`config.mk`:
```
export PLATFORM = ihp-sg13g2
export DESIGN_NAME = conv_sched_ctrl
export DESIGN_NICKNAME = d
export VERILOG_FILES = /design/src/rtl/conv_ctrl_pkg.sv /design/src/rtl/conv_loop_nest.sv /design/src/rtl/conv_sched_ctrl.sv
export SDC_FILE = /design/constraint.sdc
export NUM_CORES = 1
export LEC_CHECK = 0
export BUFFER_PORTS_ARGS = -buffer_cell sg13g2_buf_4
export CAP_MARGIN = 5
export CORE_MARGIN = 35
export CORE_UTILIZATION = 59
export CTS_BUF_LIST = sg13g2_buf_4
export DETAILED_ROUTE_END_ITERATION = 16
export PLACE_DENSITY = 0.79
export SYNTH_ARGS = -nofsm -noshare
export SYNTH_HDL_FRONTEND = slang
export SYNTH_SLANG_ARGS = --single-unit
```
`constraint.sdc`:
```
create_clock -name clk -period 3.1 [get_ports clk]
set_input_delay 0.155 -clock clk [delete_from_list [all_inputs] [get_ports clk]]
set_output_delay 0.155 -clock clk [all_outputs]
set_load 0.01 [all_outputs]
```
`src/rtl/conv_ctrl_pkg.sv`:
```
// Shared types and address helpers for the convolution scheduler.
package conv_ctrl_pkg;

    typedef enum logic [2:0] {StIdle, StLoadA, StLoadB, StCompute, StDrain} state_e;

    function automatic int unsigned addr_width(input int unsigned depth);
        return (depth > 1) ? $clog2(depth) : 1;
    endfunction

    // Activation memory is laid out x-major, then y, then input channel.
    function automatic logic [31:0] act_addr(input logic [31:0] px, input logic [31:0] py,
                                             input logic [31:0] ch_in,
                                             input int unsigned fm_height,
                                             input int unsigned in_ch);
        return (px * fm_height + py) * in_ch + ch_in;
    endfunction

    function automatic logic [31:0] wgt_addr(input logic [31:0] ch_in, input logic [31:0] ch_out,
                                             input logic [31:0] tap,
                                             input int unsigned out_ch,
                                             input int unsigned taps);
        return (ch_in * out_ch + ch_out) * taps + tap;
    endfunction

endpackage

```
`src/rtl/conv_loop_nest.sv`:
```
// Six-deep counter chain (x, y, ch_out, ch_in, ky, kx), innermost kx, advancing on adv.
module conv_loop_nest #(
    parameter int unsigned FM_WIDTH    = 16,
    parameter int unsigned FM_HEIGHT   = 16,
    parameter int unsigned IN_CH       = 4,
    parameter int unsigned OUT_CH      = 32,
    parameter int unsigned KERNEL_SIZE = 3
) (
    input  logic        clk,
    input  logic        rst_in,
    input  logic        adv,
    output logic [31:0] x,
    output logic [31:0] y,
    output logic [31:0] ch_out,
    output logic [31:0] ch_in,
    output logic [31:0] ky,
    output logic [31:0] kx,
    output logic        group_first,
    output logic        group_last,
    output logic        job_last
);

    logic kx_wrap, ky_wrap, ci_wrap, co_wrap, y_wrap, x_wrap;

    always_comb begin
        kx_wrap = (kx == KERNEL_SIZE - 1);
        ky_wrap = kx_wrap && (ky == KERNEL_SIZE - 1);
        ci_wrap = ky_wrap && (ch_in == IN_CH - 1);
        co_wrap = ci_wrap && (ch_out == OUT_CH - 1);
        y_wrap  = co_wrap && (y == FM_HEIGHT - 1);
        x_wrap  = y_wrap && (x == FM_WIDTH - 1);
    end

    assign group_first = (ch_in == '0) && (ky == '0) && (kx == '0);
    assign group_last  = ci_wrap;
    assign job_last    = x_wrap;

    always_ff @(posedge clk) begin
        if (rst_in) begin
            x      <= '0;
            y      <= '0;
            ch_out <= '0;
            ch_in  <= '0;
            ky     <= '0;
            kx     <= '0;
        end else if (adv) begin
            kx <= kx_wrap ? '0 : kx + 32'd1;
            if (kx_wrap) ky <= ky_wrap ? '0 : ky + 32'd1;
            if (ky_wrap) ch_in <= ci_wrap ? '0 : ch_in + 32'd1;
            if (ci_wrap) ch_out <= co_wrap ? '0 : ch_out + 32'd1;
            if (co_wrap) y <= y_wrap ? '0 : y + 32'd1;
            if (y_wrap) x <= x_wrap ? '0 : x + 32'd1;
        end
    end

endmodule

```
`src/rtl/conv_sched_ctrl.sv`:
```
// Convolution scheduler: memory load, tap issue with address/pad generation, result tracking.
module conv_sched_ctrl
    import conv_ctrl_pkg::*;
#(
    parameter int unsigned FM_WIDTH    = 16,
    parameter int unsigned FM_HEIGHT   = 16,
    parameter int unsigned IN_CH       = 4,
    parameter int unsigned OUT_CH      = 32,
    parameter int unsigned KERNEL_SIZE = 3,
    parameter int unsigned DATA_LAT    = 2,
    localparam int unsigned A_DEPTH    = FM_WIDTH * FM_HEIGHT * IN_CH,
    localparam int unsigned B_DEPTH    = IN_CH * OUT_CH * KERNEL_SIZE * KERNEL_SIZE,
    localparam int unsigned A_AW       = addr_width(A_DEPTH),
    localparam int unsigned B_AW       = addr_width(B_DEPTH)
) (
    input  logic            clk,
    input  logic            rst_in,
    input  logic            start,
    input  logic            skip_load,
    output logic            running,
    input  logic            a_valid,
    output logic            a_ready,
    input  logic            b_valid,
    output logic            b_ready,
    output logic            amem_we,
    output logic [A_AW-1:0] amem_waddr,
    output logic            bmem_we,
    output logic [B_AW-1:0] bmem_waddr,
    output logic [A_AW-1:0] a_raddr,
    output logic [B_AW-1:0] b_raddr,
    output logic            pad,
    output logic            mac_valid,
    output logic            mac_first,
    output logic            mac_last,
    output logic            out_valid,
    input  logic            out_ready,
    output logic [31:0]     out_x,
    output logic [31:0]     out_y,
    output logic [31:0]     out_ch,
    output logic            done
);

    localparam int unsigned HALF = KERNEL_SIZE / 2;
    localparam int unsigned TAPS = KERNEL_SIZE * KERNEL_SIZE;

    state_e state_q, state_d;
    logic [A_AW-1:0] a_cnt_q;
    logic [B_AW-1:0] b_cnt_q;
    logic a_hs, b_hs, a_wrap, b_wrap;

    logic [31:0] x, y, ch_out, ch_in, ky, kx;
    logic group_first, group_last, job_last;
    logic signed [32:0] px, py;
    logic pad_c, issue, marker_busy, out_hold, done_c;
    logic [A_AW-1:0] a_raddr_c;
    logic [B_AW-1:0] b_raddr_c;

    logic pad_q, mac_valid_q, mac_first_q, mac_last_q, out_valid_q;
    logic [A_AW-1:0] a_raddr_q;
    logic [B_AW-1:0] b_raddr_q;
    logic [31:0] out_x_q, out_y_q, out_ch_q;

    // Stage 0 is loaded together with the issue registers, so a marker spends DATA_LAT cycles here.
    logic [DATA_LAT-1:0] pipe_last;
    logic [DATA_LAT-1:0][31:0] pipe_x, pipe_y, pipe_ch;

    conv_loop_nest #(
        .FM_WIDTH   (FM_WIDTH),
        .FM_HEIGHT  (FM_HEIGHT),
        .IN_CH      (IN_CH),
        .OUT_CH     (OUT_CH),
        .KERNEL_SIZE(KERNEL_SIZE)
    ) u_loop_nest (
        .clk        (clk),
        .rst_in     (rst_in),
        .adv        (issue),
        .x          (x),
        .y          (y),
        .ch_out     (ch_out),
        .ch_in      (ch_in),
        .ky         (ky),
        .kx         (kx),
        .group_first(group_first),
        .group_last (group_last),
        .job_last   (job_last)
    );

    assign a_hs   = a_valid & a_ready;
    assign b_hs   = b_valid & b_ready;
    assign a_wrap = (a_cnt_q == A_AW'(A_DEPTH - 1));
    assign b_wrap = (b_cnt_q == B_AW'(B_DEPTH - 1));

    always_comb begin
        px = $signed({1'b0, x}) + $signed({1'b0, kx}) - $signed(33'(HALF));
        py = $signed({1'b0, y}) + $signed({1'b0, ky}) - $signed(33'(HALF));
        pad_c = px[32] || py[32] || (px >= $signed(33'(FM_WIDTH)))
                || (py >= $signed(33'(FM_HEIGHT)));
        a_raddr_c = pad_c ? '0 : A_AW'(act_addr(px[31:0], py[31:0], ch_in, FM_HEIGHT, IN_CH));
        b_raddr_c = B_AW'(wgt_addr(ch_in, ch_out, ky * KERNEL_SIZE + kx, OUT_CH, TAPS));
    end

    // A group's last tap waits until the single output buffer is guaranteed free.
    assign marker_busy = |pipe_last;
    assign out_hold    = out_valid_q & ~out_ready;
    assign issue       = (state_q == StCompute) & ~(group_last & (out_hold | marker_busy));
    assign done_c      = (state_q == StDrain) & out_valid_q & out_ready & ~marker_busy;

    always_ff @(posedge clk) begin
        if (rst_in) state_q <= StIdle;
        else        state_q <= state_d;
    end

    always_comb begin
        state_d = state_q;
        unique case (state_q)
            StIdle:    if (start) state_d = skip_load ? StCompute : StLoadA;
            StLoadA:   if (a_hs && a_wrap) state_d = StLoadB;
            StLoadB:   if (b_hs && b_wrap) state_d = StCompute;
            StCompute: if (issue && job_last) state_d = StDrain;
            StDrain:   if (done_c) state_d = StIdle;
            default:   state_d = StIdle;
        endcase
    end

    always_comb begin
        running = 1'b0;
        a_ready = 1'b0;
        b_ready = 1'b0;
        done    = 1'b0;
        unique case (state_q)
            StIdle:    ;
            StLoadA:   begin running = 1'b1; a_ready = 1'b1; end
            StLoadB:   begin running = 1'b1; b_ready = 1'b1; end
            StCompute: running = 1'b1;
            StDrain:   begin running = 1'b1; done = done_c; end
            default:   ;
        endcase
    end

    always_ff @(posedge clk) begin
        if (rst_in) begin
            a_cnt_q     <= '0;
            b_cnt_q     <= '0;
            pad_q       <= 1'b0;
            mac_valid_q <= 1'b0;
            mac_first_q <= 1'b0;
            mac_last_q  <= 1'b0;
            a_raddr_q   <= '0;
            b_raddr_q   <= '0;
            pipe_last   <= '0;
            pipe_x      <= '0;
            pipe_y      <= '0;
            pipe_ch     <= '0;
            out_valid_q <= 1'b0;
            out_x_q     <= '0;
            out_y_q     <= '0;
            out_ch_q    <= '0;
        end else begin
            if (state_q == StLoadA && a_hs) a_cnt_q <= a_wrap ? '0 : a_cnt_q + A_AW'(1);
            if (state_q == StLoadB && b_hs) b_cnt_q <= b_wrap ? '0 : b_cnt_q + B_AW'(1);

            mac_valid_q <= issue;
            mac_first_q <= issue & group_first;
            mac_last_q  <= issue & group_last;
            if (issue) begin
                pad_q     <= pad_c;
                a_raddr_q <= a_raddr_c;
                b_raddr_q <= b_raddr_c;
            end

            pipe_last[0] <= issue & group_last;
            pipe_x[0]    <= x;
            pipe_y[0]    <= y;
            pipe_ch[0]   <= ch_out;
            for (int unsigned i = 1; i < DATA_LAT; i++) begin
                pipe_last[i] <= pipe_last[i-1];
                pipe_x[i]    <= pipe_x[i-1];
                pipe_y[i]    <= pipe_y[i-1];
                pipe_ch[i]   <= pipe_ch[i-1];
            end

            if (pipe_last[DATA_LAT-1]) begin
                out_valid_q <= 1'b1;
                out_x_q     <= pipe_x[DATA_LAT-1];
                out_y_q     <= pipe_y[DATA_LAT-1];
                out_ch_q    <= pipe_ch[DATA_LAT-1];
            end else if (out_valid_q && out_ready) begin
                out_valid_q <= 1'b0;
            end
        end
    end

    assign amem_we    = a_hs;
    assign amem_waddr = a_cnt_q;
    assign bmem_we    = b_hs;
    assign bmem_waddr = b_cnt_q;
    assign a_raddr    = a_raddr_q;
    assign b_raddr    = b_raddr_q;
    assign pad        = pad_q;
    assign mac_valid  = mac_valid_q;
    assign mac_first  = mac_first_q;
    assign mac_last   = mac_last_q;
    assign out_valid  = out_valid_q;
    assign out_x      = out_x_q;
    assign out_y      = out_y_q;
    assign out_ch     = out_ch_q;

endmodule

```
==> results of run 1 <==
## power by group
group	internal, mW	total [mW]	switching (mW)
Sequential	9.25	9.26	0.00894
Combinational	0.114	0.383	0.269
Clock	1.41	3.07	1.66
Total	10.8	12.7	1.94
## what timing repair did
item,in CTS,in global routing
hold buffers,5,1
endpoints found under the setup margin,8,26
gates resized for setup,0,19
pin swaps,1,25
endpoints found under the hold margin,20,1
setup buffers,2,28
## cells in the mapped netlist (10+ instances only)
master and n:
a22oi_1 44, nor4_2 18, buf_8 20, nor4_1 58, and3_1 20, dfrbpq_1 531, nand4_1 67, nor3_1 90
nor2_2 10, inv_1 100, buf_1 281, or2_1 68, mux2_1 47, nor2b_1 200, nand3b_1 17, nand3_1 113
or4_1 24, nand2b_1 43, xor2_1 156, nor2_1 480, nand2_1 464, and2_1 67, a21oi_1 257, a221oi_1 31
o21ai_1 174, xnor2_1 305, a21o_1 50, or3_1 11, buf_2 94, buf_4 43, and4_1 26
## logic make-up after synthesis
group	count (synthesis)	share of synthesized area, %
flip-flops	531	44.00
AND/OR/NAND/NOR	1788	26.20
buffers and inverters	540	7.755
multiplexers	47	1.442
other	1	0.01228
AO/OA/AOI/OAI	557	9.280
XOR/XNOR	461	11.32
## area by class of cell
cell class | instances | area (µm²) | share of cell area (%)
multi-input combinational | 2853 | 28570 | 42.82
sequential | 531 | 26020 | 39.00
antenna | 1 | 5.443 | 0.008159
clock buffer | 113 | 1640 | 2.459
inverter | 101 | 551.6 | 0.8268
timing repair buffer | 605 | 5723 | 8.578
clock inverter | 55 | 353.8 | 0.5303
tie | 531 | 3854 | 5.776
## per-layer routing
layer,up-vias,wire length [µm],GRT usage [%],share of wire [%]
Metal1,14390,-,-,-
Metal2,11870,59400,23.91,53
Metal3,733,46390,14.60,42
Metal4,4,5515,0.4091,5.0
Metal5,-,48,0,0.043
## flip-flops by register name (all words and copies together), names as in the netlist, 10 cells and up
register and flops:
a_raddr 10, amem_waddr 10, b_raddr 11, bmem_waddr 11, out_ch 32, out_x 32, out_y 32, pipe_ch 64
pipe_x 64, pipe_y 64, u_loop_nest.ch_in 32, u_loop_nest.ch_out 32, u_loop_nest.kx 32, u_loop_nest.ky 32, u_loop_nest.x 32, u_loop_nest.y 32
## critical path: stages, from the launching register on
cell      delay [ns]
dfrbpq_1        0.28
xnor2_1         0.22
xnor2_1         0.17
nand3_1         0.16
a221oi_1        0.30
o21ai_1         0.16
nand3_1         0.09
a21oi_1         0.12
buf_1           0.13
a221oi_1        0.17
nand3_1         0.16
nor2b_1         0.13
nor3_1          0.14
a21oi_2         0.14
buf_1           0.18
or4_1           0.23
o21ai_1         0.10
## cells in the final DEF, fill, tap and decap left out, types with 5 or more instances in the layout
cell	Yosys	routed
a22oi_1	44	44
mux2_1	47	47
buf_4	43	271
nor4_2	18	21
xor2_1	156	156
dlygate4sd3_1	0	6
and4_1	26	25
and3_1	20	20
or2_1	68	68
a21oi_1	257	256
and2_1	67	67
nor2b_1	200	200
inv_2	1	19
nand4_1	67	67
buf_1	281	405
nand3_1	113	113
a21o_1	50	50
dfrbpq_1	531	527
nand2_2	4	5
nor2_2	10	11
nor3_1	90	90
buf_2	94	33
nor2_1	480	479
or3_1	11	11
tiehi	1	531
a221oi_1	31	31
nor3_2	5	5
nand3b_1	17	17
inv_1	100	133
or4_1	24	24
o21ai_1	174	174
xnor2_1	305	305
nand2_1	464	463
nand2b_1	43	43
nor4_1	58	55
## how the worst max path moves through the flow
| stage | startpoint | slack [ns] | cells after the start | end |
|---|---|---|---|---|
| floorplan | u_loop_nest.y[5]$_SDFFE_PP0P_ | 0.47 | 17 | a_raddr[0]$_SDFFE_PP0P_ |
| global placement | u_loop_nest.kx[6]$_SDFFE_PP0P_ | 0.09 | 17 | a_raddr[4]$_SDFFE_PP0P_ |
| detailed placement | u_loop_nest.kx[6]$_SDFFE_PP0P_ | -0.006 | 17 | a_raddr[2]$_SDFFE_PP0P_ |
| CTS | u_loop_nest.kx[6]$_SDFFE_PP0P_ | 0.08 | 18 | a_raddr[2]$_SDFFE_PP0P_ |
| global route | u_loop_nest.kx[6]$_SDFFE_PP0P_ | -0.05 | 16 | a_raddr[0]$_SDFFE_PP0P_ |
| finish | u_loop_nest.kx[3]$_SDFFE_PP0P_ | 0.08 | 16 | a_raddr[2]$_SDFFE_PP0P_ |
## stage by stage
step | utilization, % | power (mW) | setup TNS [ns] | hold slack (ns)
2_1_floorplan | - | 9.644 | 0 | 0.2464
3_3_place_gp | 64.76 | 9.742 | 0 | 0.2480
3_5_place_dp | 64.76 | 9.746 | -0.006005 | 0.2489
4_1_cts | 66.88 | 12.75 | 0 | 0.05008
5_1_grt | 67.22 | 13.07 | -0.2212 | 0.03508
6_report | 67.22 | 12.72 | 0 | 0.1670
==> summary.md, run 1 <==
| Metric | Value |
|---|---|
| Pins over their fanout limit | 2 |
| Worst Setup End Kind | flop |
| Iter 0 DRT Violations | around 1700 |
| Num rows | 83 |
| Gr usage total | a little under a tenth |
| RSZ-0062 raised after global routing | yes |
| Placed Area | 64270 µm² |
| Worst-Skew Late Latency | 0.56 ns |
| Fillers | 4971 |
| Post-route cell area | ~67000 µm² |
| RD Place Congestion | approximately 0.53 |
| Core Area | ~100000 µm² |
| Fin. Hold Viols | 0 |
| Relative slew margins | between 80 and 90% |
| Min-delay src | rst_in |
| Max Fanout on Critical Path | 8 |
| Detailed-route wire length | ~110 mm |
| Global-route wire length before repair | ~170 mm |
| Vias | ~27000 |
| Port Buf Inserts | ~160 |
| Post-route setup slack | roughly 0.077 ns |
| PwrDens | around 190 nW/µm² |
| Area grow syn2layout | 12.84% |
| Layout cell share with drive strength beyond 1 | between 7 and 8% |
| Longest Clk Path Bufs | 3 |
| Avg Inst Size Synth | between 15 and 20 µm² |
| Max-cap viol count | 0 |
| Final worst path period share | 97.53% |
| Cells after synthesis | 3925 |
| Outcome | finished with violations |
| HP Class | input pin to flop |
| Post-DR wirelength/cell | 23.25 µm |
| Reg2Reg Depth | 16 |
| P_leak | 2331 nW |
| Drt pass-1 iters | 6 |
| Tap cell count | 0 |
| Post-synth top area cell | dfrbpq_1 |
| Initial core utilization | between 50% and 60% |
| CTS tree | built |
| # H-tree levels | 4 |
| Hold-critical path depth | 3 |
| Worst path arrival time | ~3.4 ns |
| Slew Viols, Final | 0 |
| Max Freq | 0.3308 GHz |
| Synth unique cells | 40 |
| CTS root buffer | buf_4 |
| Die Footprint | between 100000 and 150000 µm² |
| Critical path type | flop to flop |
| Clock slew at reported path FFs | 0.05 ns |
| DRC | 0 |
| Number of synthesized register bits | ~530 |
| Fin nets | 4737 |
| Post-synthesis sequential area ratio | between 40% and 50% |
| Placement Setup Slack | -0.006005 ns |
| Worst Hold End | pipe_last[1]$_SDFF_PP0_ |
| Chip Height | 386.6 µm |
| Final Skew | between 0.05 and 0.06 ns |
| Placed insts | 4585 |
| YS warnings | 1 |
| Die W | 386.6 µm |
| Syn Std Cell Area | between 50000 and 60000 µm² |
| Detail Route Antenna Nets | 0 |
| Worst reg2reg endpoint | a_raddr[2]$_SDFFE_PP0P_ |
| Minimum clock period | slightly above 3 ns |
| Peak VDD IR | approximately 0.0053 V |
| Share of the synthesized area in the top cell type | a little over two fifths |
| Setup slack, reg-to-reg | around 0.077 ns |
| IO Pins | 156 |
| Remaining Overflow, GRT | 0 |
| Main synth FF type | dfrbpq_1 |
| Crit start category | flop |
| Initial antenna violation count | 0 |
| HPWL after DPL | between 90 and 100 mm |
| Final setup fails | 0 |
| CTS Buf Count | about 110 |
| Vias per cell | 5.637 |
| Slew @ Worst Pin | around 0.48 ns |
| CP required | approximately 3.5 ns |
| Synth top area cells | dfrbpq_1 (44%), xnor2_1 (7.5%), nor2_1 (5.9%), nand2_1 (5.7%), a21oi_1 (3.9%) |
| RR Startpoint | u_loop_nest.kx[3]$_SDFFE_PP0P_ |
| Failing checks | fanout limit |
| Vias in the first global route | roughly 26000 |
| Cell Count, Final, Fillers Out | around 4800 |
| Pin count of the biggest net entering global routing | 17 |
| Clock sinks | around 530 |
Note: power is estimated with default switching activity, not from simulation.
==> run 2: changes to the inputs <==
--- a/config.mk
+++ b/config.mk
@@ -14,4 +14,5 @@
 export PLACE_DENSITY = 0.79
 export SYNTH_ARGS = -nofsm -noshare
 export SYNTH_HDL_FRONTEND = slang
+export SYNTH_HIERARCHICAL = 1
 export SYNTH_SLANG_ARGS = --single-unit
==> summary.md, run 2 <==
| Metric | Value |
|---|---|
| Outcome | finished with violations |
| Failing checks | fanout limit |
| Clock sinks | 531 (unchanged) |
| Drt pass-1 iters | 5 (-1) |
| Synth unique cells | 37 (-7.5%) |
| CTS root buffer | buf_4 |
| Max-cap viol count | 0 (unchanged) |
| Overall Power | 12.95 mW (+1.8%) |
| Post-synth top area cell | dfrbpq_1 |
| RD Place Congestion | 0.5435 (+2.7%) |
| RSZ-0062 raised after global routing | no |
| Max Fanout on Critical Path | 8 (unchanged) |
| CP required | 3.52 ns (+0.03 ns) |
| Crit start category | flop |
| Pins over their fanout limit | 1 (-1) |
| Post-synthesis sequential area ratio | 42.59% (-1.4 points) |
| Post-DR wirelength/cell | 26.05 µm (+12%) |
| Fin. Hold Viols | 0 (unchanged) |
| Biggest regs | pipe_ch: 64 flops, pipe_x: 64 flops, pipe_y: 64 flops |
| Post-route cell area | 69680 µm² (+4.4%) |
| Worst reg2reg endpoint | a_raddr[2]$_SDFFE_PP0P_ |
| Gr usage total | 10.77% (+1.3 points) |
| IO Pins | 156 (unchanged) |
| Clock slew at reported path FFs | 0.05 ns (about the same) |
| Tap cell count | 0 (unchanged) |
| PwrDens | 185.8 nW/µm² (-2.5%) |
| Final Skew | 0.06907 ns (+0.01109 ns) |
| Critical path type | flop to flop |
| Fin nets | 4973 (+5.0%) |
| Placed insts | 4823 (+5.2%) |
| Die Footprint | 153500 µm² (+2.7%) |
| Longest Clk Path Bufs | 3 (unchanged) |
| Initial core utilization | 59.82% (+0.24 points) |
| Port Buf Inserts | 155 (unchanged) |
| Relative slew margins | 78.96% (-1.9 points) |
| Final worst path period share | 97.64% (+0.12 points) |
| Num rows | 84 (+1.2%) |
| Cell Count, Final, Fillers Out | 5024 (+4.9%) |
| Top-count cell post-synth | dfrbpq_1 |
| Main synth FF type | dfrbpq_1 |
| YS warnings | 4 (+3) |
| Slew @ Worst Pin | 0.5277 ns (+0.04824 ns) |
| Synth top area cells | dfrbpq_1 (43%), xnor2_1 (6.3%), nor2_1 (5.2%), xor2_1 (4.3%), buf_1 (4.0%) |
| Slew Viols, Final | 0 (unchanged) |
| Min-delay src | out_ready |
| CTS Buf Count | 110 (+2.8%) |
| Chip Height | 391.8 µm (+1.3%) |
| Number of synthesized register bits | 531 (unchanged) |
| Vias per cell | 5.955 (+5.6%) |
| # H-tree levels | 4 (unchanged) |
| Worst Setup End Kind | flop |
| HPWL after DPL | 106.3 mm (+18%) |
| Worst Hold End | out_valid$_SDFFE_PP0P_ |
| Hold-critical path depth | 5 (+2) |
| Final setup fails | 0 (unchanged) |
| Global-route wire length before repair | 197.7 mm (+15%) |
| Metal4 Resource Use GR | 0.3111% (-0.098 points) |
| Detail Route Antenna Nets | 0 (unchanged) |
| P_leak | 2346 nW (+0.64%) |
| Layout cell share with drive strength beyond 1 | 7.605% (-0.37 points) |
| Worst-Skew Late Latency | 0.57 ns (about the same) |
| Avg Inst Size Synth | 14.85 µm² (-1.4%) |
| Post-synth top cells | dfrbpq_1 (531), nor2_1 (441), buf_1 (336), nand2_1 (320), a21oi_1 (267) |
| Placed Area | 67300 µm² (+4.7%) |
| Fillers | 5029 (+1.2%) |
| Global route hottest layer | Metal2 |
| Metal3 Track Usage GR | 18.79% (+4.2 points) |
| CTS tree | built |
| DRC | 0 (unchanged) |
| RR Startpoint | u_loop_nest/ky[3]$_SDFFE_PP0P_ |
| Initial antenna violation count | 0 (unchanged) |
| Sum Neg Setup Slack | 0 ns (unchanged) |
| Pin count of the biggest net entering global routing | 17 (unchanged) |
| Remaining Overflow, GRT | 0 (unchanged) |
| Metal2 Resource Use GR | 24.38% (+0.47 points) |
| Area grow syn2layout | 14.08% |
| Vias | 29920 (+11%) |
| Syn Std Cell Area | 61080 µm² (+3.3%) |
| Reg2Reg Depth | 16 (unchanged) |
| Worst path arrival time | 3.44 ns (+0.03 ns) |
| Iter 0 DRT Violations | 2047 (+23%) |
| HP Class | input pin to flop |
| Commonest non-fill, non-tap cells in the layout | dfrbpq_1 (531), tiehi (531), nor2_1 (440) |
| Share of the synthesized area in the top cell type | 42.59% (-1.4 points) |
| Peak VDD IR | 0.004347 V (-17%) |
| Cells after synthesis | 4114 (+4.8%) |
| Max Freq | 0.3304 GHz (-0.12%) |
| Setup slack, reg-to-reg | 0.07 ns (about the same) |
| Vias in the first global route | 29180 (+10%) |
| Minimum clock period | 3.027 ns (+0.003581 ns) |
| Core Area | 102100 µm² (+2.9%) |
| Detailed-route wire length | 130.9 mm (+18%) |
| Die W | 391.8 µm (+1.3%) |
run 2: cell count changes in the layout (fill, tap and decap cells not counted), moves of 27 or more:
cell,change
xnor2_1,-41
or3_1,+34
xor2_1,+27
nand2_1,-144
nand4_1,+55
nand2b_1,+109
nor4_1,+36
nor2_1,-39
run 2: where the power goes:
part	switching [mW]	internal [mW]	total [mW]
logic	0.361	0.176	0.537
registers	0.0216	9.26	9.29
clock network	1.71	1.41	3.13
run 2: stage by stage:
stage	hold WS [ns]	utilization [%]	setup slack, ns
finish	0.2461	68.24	0.07309
global placement	0.2476	65.91	0.1820
CTS	0.01785	67.95	0.05159
detailed placement	0.2478	65.91	0.1153
global route	0.1814	68.23	0.001061
floorplan	0.2464	-	0.4928
run 2: worst max-delay path by stage:
| stage | from | end | slack [ns] | cells past startpoint |
|---|---|---|---|---|
| finish | u_loop_nest/ky[3]$_SDFFE_PP0P_ | a_raddr[2]$_SDFFE_PP0P_ | 0.07 | 16 |
| global placement | u_loop_nest/ch_in[23]$_SDFFE_PP0P_ | u_loop_nest/ky[31]$_SDFFE_PP0P_ | 0.18 | 20 |
| CTS | u_loop_nest/kx[5]$_SDFFE_PP0P_ | a_raddr[2]$_SDFFE_PP0P_ | 0.05 | 15 |
| detailed placement | u_loop_nest/x[5]$_SDFFE_PP0P_ | a_raddr[2]$_SDFFE_PP0P_ | 0.12 | 15 |
| floorplan | u_loop_nest/x[5]$_SDFFE_PP0P_ | a_raddr[0]$_SDFFE_PP0P_ | 0.49 | 17 |
| global route | u_loop_nest/ky[3]$_SDFFE_PP0P_ | a_raddr[2]$_SDFFE_PP0P_ | 0.001 | 16 |
run 2: cell families after synthesis:
logic type,Yosys count,synth area share (%)
flip-flops,531,42.59
AO/OA/AOI/OAI,622,10.16
multiplexers,43,1.277
other,2,0.02376
buffers and inverters,539,6.645
XOR/XNOR,447,10.62
AND/OR/NAND/NOR,1930,28.69
run 2: layout make-up:
| type | instances | area (µm²) | share of cell area [%] |
|---|---|---|---|
| multi-input combinational | 3042 | 31060 | 44.58 |
| clock buffer | 113 | 1640 | 2.354 |
| inverter | 110 | 598.8 | 0.8593 |
| timing repair buffer | 640 | 6140 | 8.811 |
| clock inverter | 56 | 368.3 | 0.5286 |
| tie | 531 | 3854 | 5.531 |
| antenna | 1 | 5.443 | 0.007811 |
| sequential | 531 | 26010 | 37.33 |
run 2: repair_timing:
item,in CTS,in global routing
resized for setup,0,13
endpoints found under the hold margin,28,1
setup buffers,0,25
setup endpoints to repair,0,41
hold buffers,5,1
run 2: metal layers:
layer | routed length [µm] | part of all wire (%)
Metal3 | 61820 | 47
Metal5 | 561 | 0.43
Metal4 | 6801 | 5.2
Metal2 | 61710 | 47
run 2: critical path, cell delays in order, from the launching register on:
cell,delay [ns]
dfrbpq_1,0.20
buf_1,0.16
xnor2_1,0.18
a21oi_1,0.11
nand3_1,0.22
and4_1,0.17
o21ai_1,0.20
nand4_1,0.22
buf_1,0.12
o21ai_1,0.11
mux2_1,0.18
nor2_1,0.10
nand4_1,0.17
or4_1,0.35
buf_4,0.16
nor4_2,0.15
a21o_1,0.10
==> run 3: changes to the inputs <==
--- a/config.mk
+++ b/config.mk
@@ -7,11 +7,12 @@
 export LEC_CHECK = 0
 export BUFFER_PORTS_ARGS = -buffer_cell sg13g2_buf_4
 export CAP_MARGIN = 5
+export CORE_ASPECT_RATIO = 1.4
 export CORE_MARGIN = 35
 export CORE_UTILIZATION = 59
 export CTS_BUF_LIST = sg13g2_buf_4
 export DETAILED_ROUTE_END_ITERATION = 16
-export PLACE_DENSITY = 0.79
+export PLACE_DENSITY = 0.8
 export SYNTH_ARGS = -nofsm -noshare
 export SYNTH_HDL_FRONTEND = slang
 export SYNTH_HIERARCHICAL = 1
==> constraint.sdc (replaced) <==
create_clock -name clk -period 3.1 [get_ports clk]
set_input_delay 0.62 -clock clk [delete_from_list [all_inputs] [get_ports clk]]
set_output_delay 0.62 -clock clk [all_outputs]
set_load 0.01 [all_outputs]
==> summary.md, run 3 (synthesized netlist as in run 2, its figures left out) <==
| Metric | Value |
|---|---|
| Post-route setup slack | 0.1106 ns (+0.03750 ns) |
| Worst path arrival time | 3.38 ns (-0.06 ns) |
| Critical path buffers and inverters | 7 (+4) |
| Clock sinks | 531 (unchanged) |
| Iter 0 DRT Violations | 2197 (+7.3%) |
| Minimum clock period | 2.989 ns (-0.03750 ns) |
| Post-DR wirelength/cell | 25.96 µm (-0.37%) |
| Pins over their fanout limit | 1 (unchanged) |
| Sequential cell area | 26010 µm² (unchanged) |
| P_leak | 2267 nW (-3.3%) |
| Vias | 30480 (+1.9%) |
| HPWL after DPL | 107.2 mm (+0.87%) |
| Pin count of the biggest net entering global routing | 17 (unchanged) |
| Longest Clk Path Bufs | 3 (unchanged) |
| Layout cell share with drive strength beyond 1 | 8.088% (+0.48 points) |
| Global-route wire length before repair | 196.4 mm (-0.66%) |
| Vias in the first global route | 28260 (-3.1%) |
| Reg2Reg Depth | 20 (+4) |
| DRC | 0 (unchanged) |
| Ant diodes | 0 (-1) |
| Biggest regs | pipe_ch: 64 flops, pipe_x: 64 flops, pipe_y: 64 flops |
| # H-tree levels | 4 (unchanged) |
| CTS tree | built |
| Setup slack, reg-to-reg | 0.11 ns (+0.04 ns) |
| Die W | 341.9 µm (-13%) |
| Area grow syn2layout | 14.69% |
| Worst Setup End Kind | flop |
| Final setup fails | 0 (unchanged) |
| Fin nets | 5019 (+0.92%) |
| RD Place Congestion | 0.5596 (+3.0%) |
| Relative slew margins | 79.12% (+0.16 points) |
| Die Footprint | 154100 µm² (+0.42%) |
| Min-delay src | pipe_x[0]$_SDFF_PP0_ |
| CP Cell Sequence | buf_1, buf_2, xnor2_1, or2_1, a221oi_1, nor4_1, nor3_1, nand4_1, buf_2, buf_1, nand2b_1, buf_2, a21o_1, nand4_1, nor4_2, nand4_1, buf_2, buf_4, nor4_2, a21o_1 |
| Core Area | 101700 µm² (-0.44%) |
| Outcome | finished with violations |
| Max-cap viol count | 0 (unchanged) |
| Failing checks | fanout limit |
| Detailed-route wire length | 131.6 mm (+0.52%) |
| Placement Setup Slack | -0.07631 ns (-0.1916 ns) |
| Port Buf Inserts | 155 (unchanged) |
| Top cell family by delay on the critical path | simple AND/OR/NAND/NOR gates |
| CTS Buf Count | 100 (-9.1%) |
| Num rows | 99 (+18%) |
| Worst-Skew Late Latency | 0.53 ns (-0.04 ns) |
| Slew @ Worst Pin | 0.5236 ns (-0.004087 ns) |
| Chip Height | 450.7 µm (+15%) |
| CTS root buffer | buf_4 |
| Vias per cell | 6.013 (+0.96%) |
| Max Freq | 0.3345 GHz (+1.3%) |
| Final worst path period share | 96.43% (-1.2 points) |
| Fillers | 5108 (+1.6%) |
| RR Startpoint | u_loop_nest/ky[9]$_SDFFE_PP0P_ |
| Initial core utilization | 60.08% (+0.26 points) |
| Clock slew at reported path FFs | 0.05 ns (about the same) |
| Gr usage total | 10.67% (-0.11 points) |
| Final Skew | 0.04758 ns (-0.02149 ns) |
| Initial antenna violation count | 2 (+2) |
| Remaining Overflow, GRT | 0 (unchanged) |
| Area of the multi-input gates | 31130 µm² (+0.22%) |
| Crit start category | flop |
| CP max stage delay | 0.24 ns (-0.11 ns) |
| HP Class | flop to flop |
| Placed Area | 67490 µm² (+0.28%) |
| Worst reg2reg endpoint | a_raddr[4]$_SDFFE_PP0P_ |
| Drt pass-1 iters | 5 (unchanged) |
| Fin. Hold Viols | 0 (unchanged) |
| Critical path type | flop to flop |
| Cell Count, Final, Fillers Out | 5069 (+0.90%) |
| Max Fanout on Critical Path | 8 (unchanged) |
| Detail Route Antenna Nets | 0 (unchanged) |
| Commonest non-fill, non-tap cells in the layout | dfrbpq_1 (531), tiehi (531), buf_1 (466) |
| PwrDens | 183.8 nW/µm² (-1.1%) |
| Placed insts | 4858 (+0.73%) |
| IO Pins | 156 (unchanged) |
| Worst Hold End | pipe_x[32]$_SDFF_PP0_ |
| Most used cell, CP | buf_2 |
| Hold-critical path depth | 1 (-4) |
| CP required | 3.49 ns (-0.03 ns) |
| Crit-path slowest cell | nor4_2 |
| Post-CTS Hold Buffers | 0 (-5) |
| Tap cell count | 0 (unchanged) |
| Slew Viols, Final | 0 (unchanged) |
| Post-route cell area | 70060 µm² (+0.54%) |
| Peak VDD IR | 0.004191 V (-3.6%) |
[run 3: cell types whose count changed in the layout (fill, tap and decap cells not counted), sizes merged]
cell / previous run / this run
antennanp: 1 / 0
buf: 747 / 809
dlygate4sd3: 6 / 0
inv: 166 / 156
[run 3: layout make-up]
class	count	share of cell area, %
clock buffers	113	2.341
clock inverters	46	0.4170
inverters	110	0.8546
multi-input cells	3042	44.43
flip-flops and latches	531	37.13
tie cells	531	5.501
repair buffers	696	9.323
[run 3: how the worst max path moves through the flow]
stage / start / end / cells after the start
after global placement: u_loop_nest/ky[3]$_SDFFE_PP0P_ / a_raddr[1]$_SDFFE_PP0P_ / 18
after CTS: u_loop_nest/ky[3]$_SDFFE_PP0P_ / a_raddr[2]$_SDFFE_PP0P_ / 18
after global routing: u_loop_nest/kx[5]$_SDFFE_PP0P_ / a_raddr[8]$_SDFFE_PP0P_ / 19
final: u_loop_nest/ky[9]$_SDFFE_PP0P_ / a_raddr[4]$_SDFFE_PP0P_ / 20
after detailed placement: u_loop_nest/ky[3]$_SDFFE_PP0P_ / a_raddr[0]$_SDFFE_PP0P_ / 18
after floorplan: u_loop_nest/x[5]$_SDFFE_PP0P_ / a_raddr[0]$_SDFFE_PP0P_ / 17
[run 3: worst register-to-register path, stage delays in order, from the launching register on]
cell      delay, ns
dfrbpq_1       0.19
buf_1          0.15
buf_2          0.16
xnor2_1        0.13
or2_1          0.15
a221oi_1       0.23
nor4_1         0.11
nor3_1         0.18
nand4_1        0.14
buf_2          0.12
buf_1          0.07
nand2b_1       0.05
buf_2          0.10
a21o_1         0.11
nand4_1        0.14
nor4_2         0.24
nand4_1        0.14
buf_2          0.14
buf_4          0.12
nor4_2         0.12
a21o_1         0.09
[run 3: what timing repair did]
item	4_1_cts	5_1_grt
pin swaps	5	45
resized for setup	3	45
endpoints found under the setup margin	9	70
setup buffers	7	47
[run 3: report_power, final]
part           switching (mW)  internal, mW
logic                   0.364         0.169
clock network            1.67          1.39
registers              0.0207          9.26
[run 3: metal layers]
metal | global-route usage, % | wire length, µm | part of all wire [%]
Metal3 | 15.50 | 53040 | 40
Metal2 | 26.86 | 65030 | 49
Metal4 | 1.551 | 13390 | 10
Metal5 | 0 | 111 | 0.084
[run 3: per-stage QoR]
| stage | TNS (ns) | hold slack [ns] | util, % | power (mW) |
|---|---|---|---|---|
| 5_1_grt | -0.3028 | 0.2207 | 68.91 | 13.22 |
| 3_5_place_dp | -0.5291 | 0.2483 | 66.38 | 9.923 |
| 3_3_place_gp | -0.2207 | 0.2476 | 66.38 | 9.921 |
| 6_report | 0 | 0.2437 | 68.91 | 12.88 |
| 4_1_cts | 0 | 0.2387 | 68.37 | 12.88 |
| 2_1_floorplan | 0 | 0.2464 | - | 9.751 |
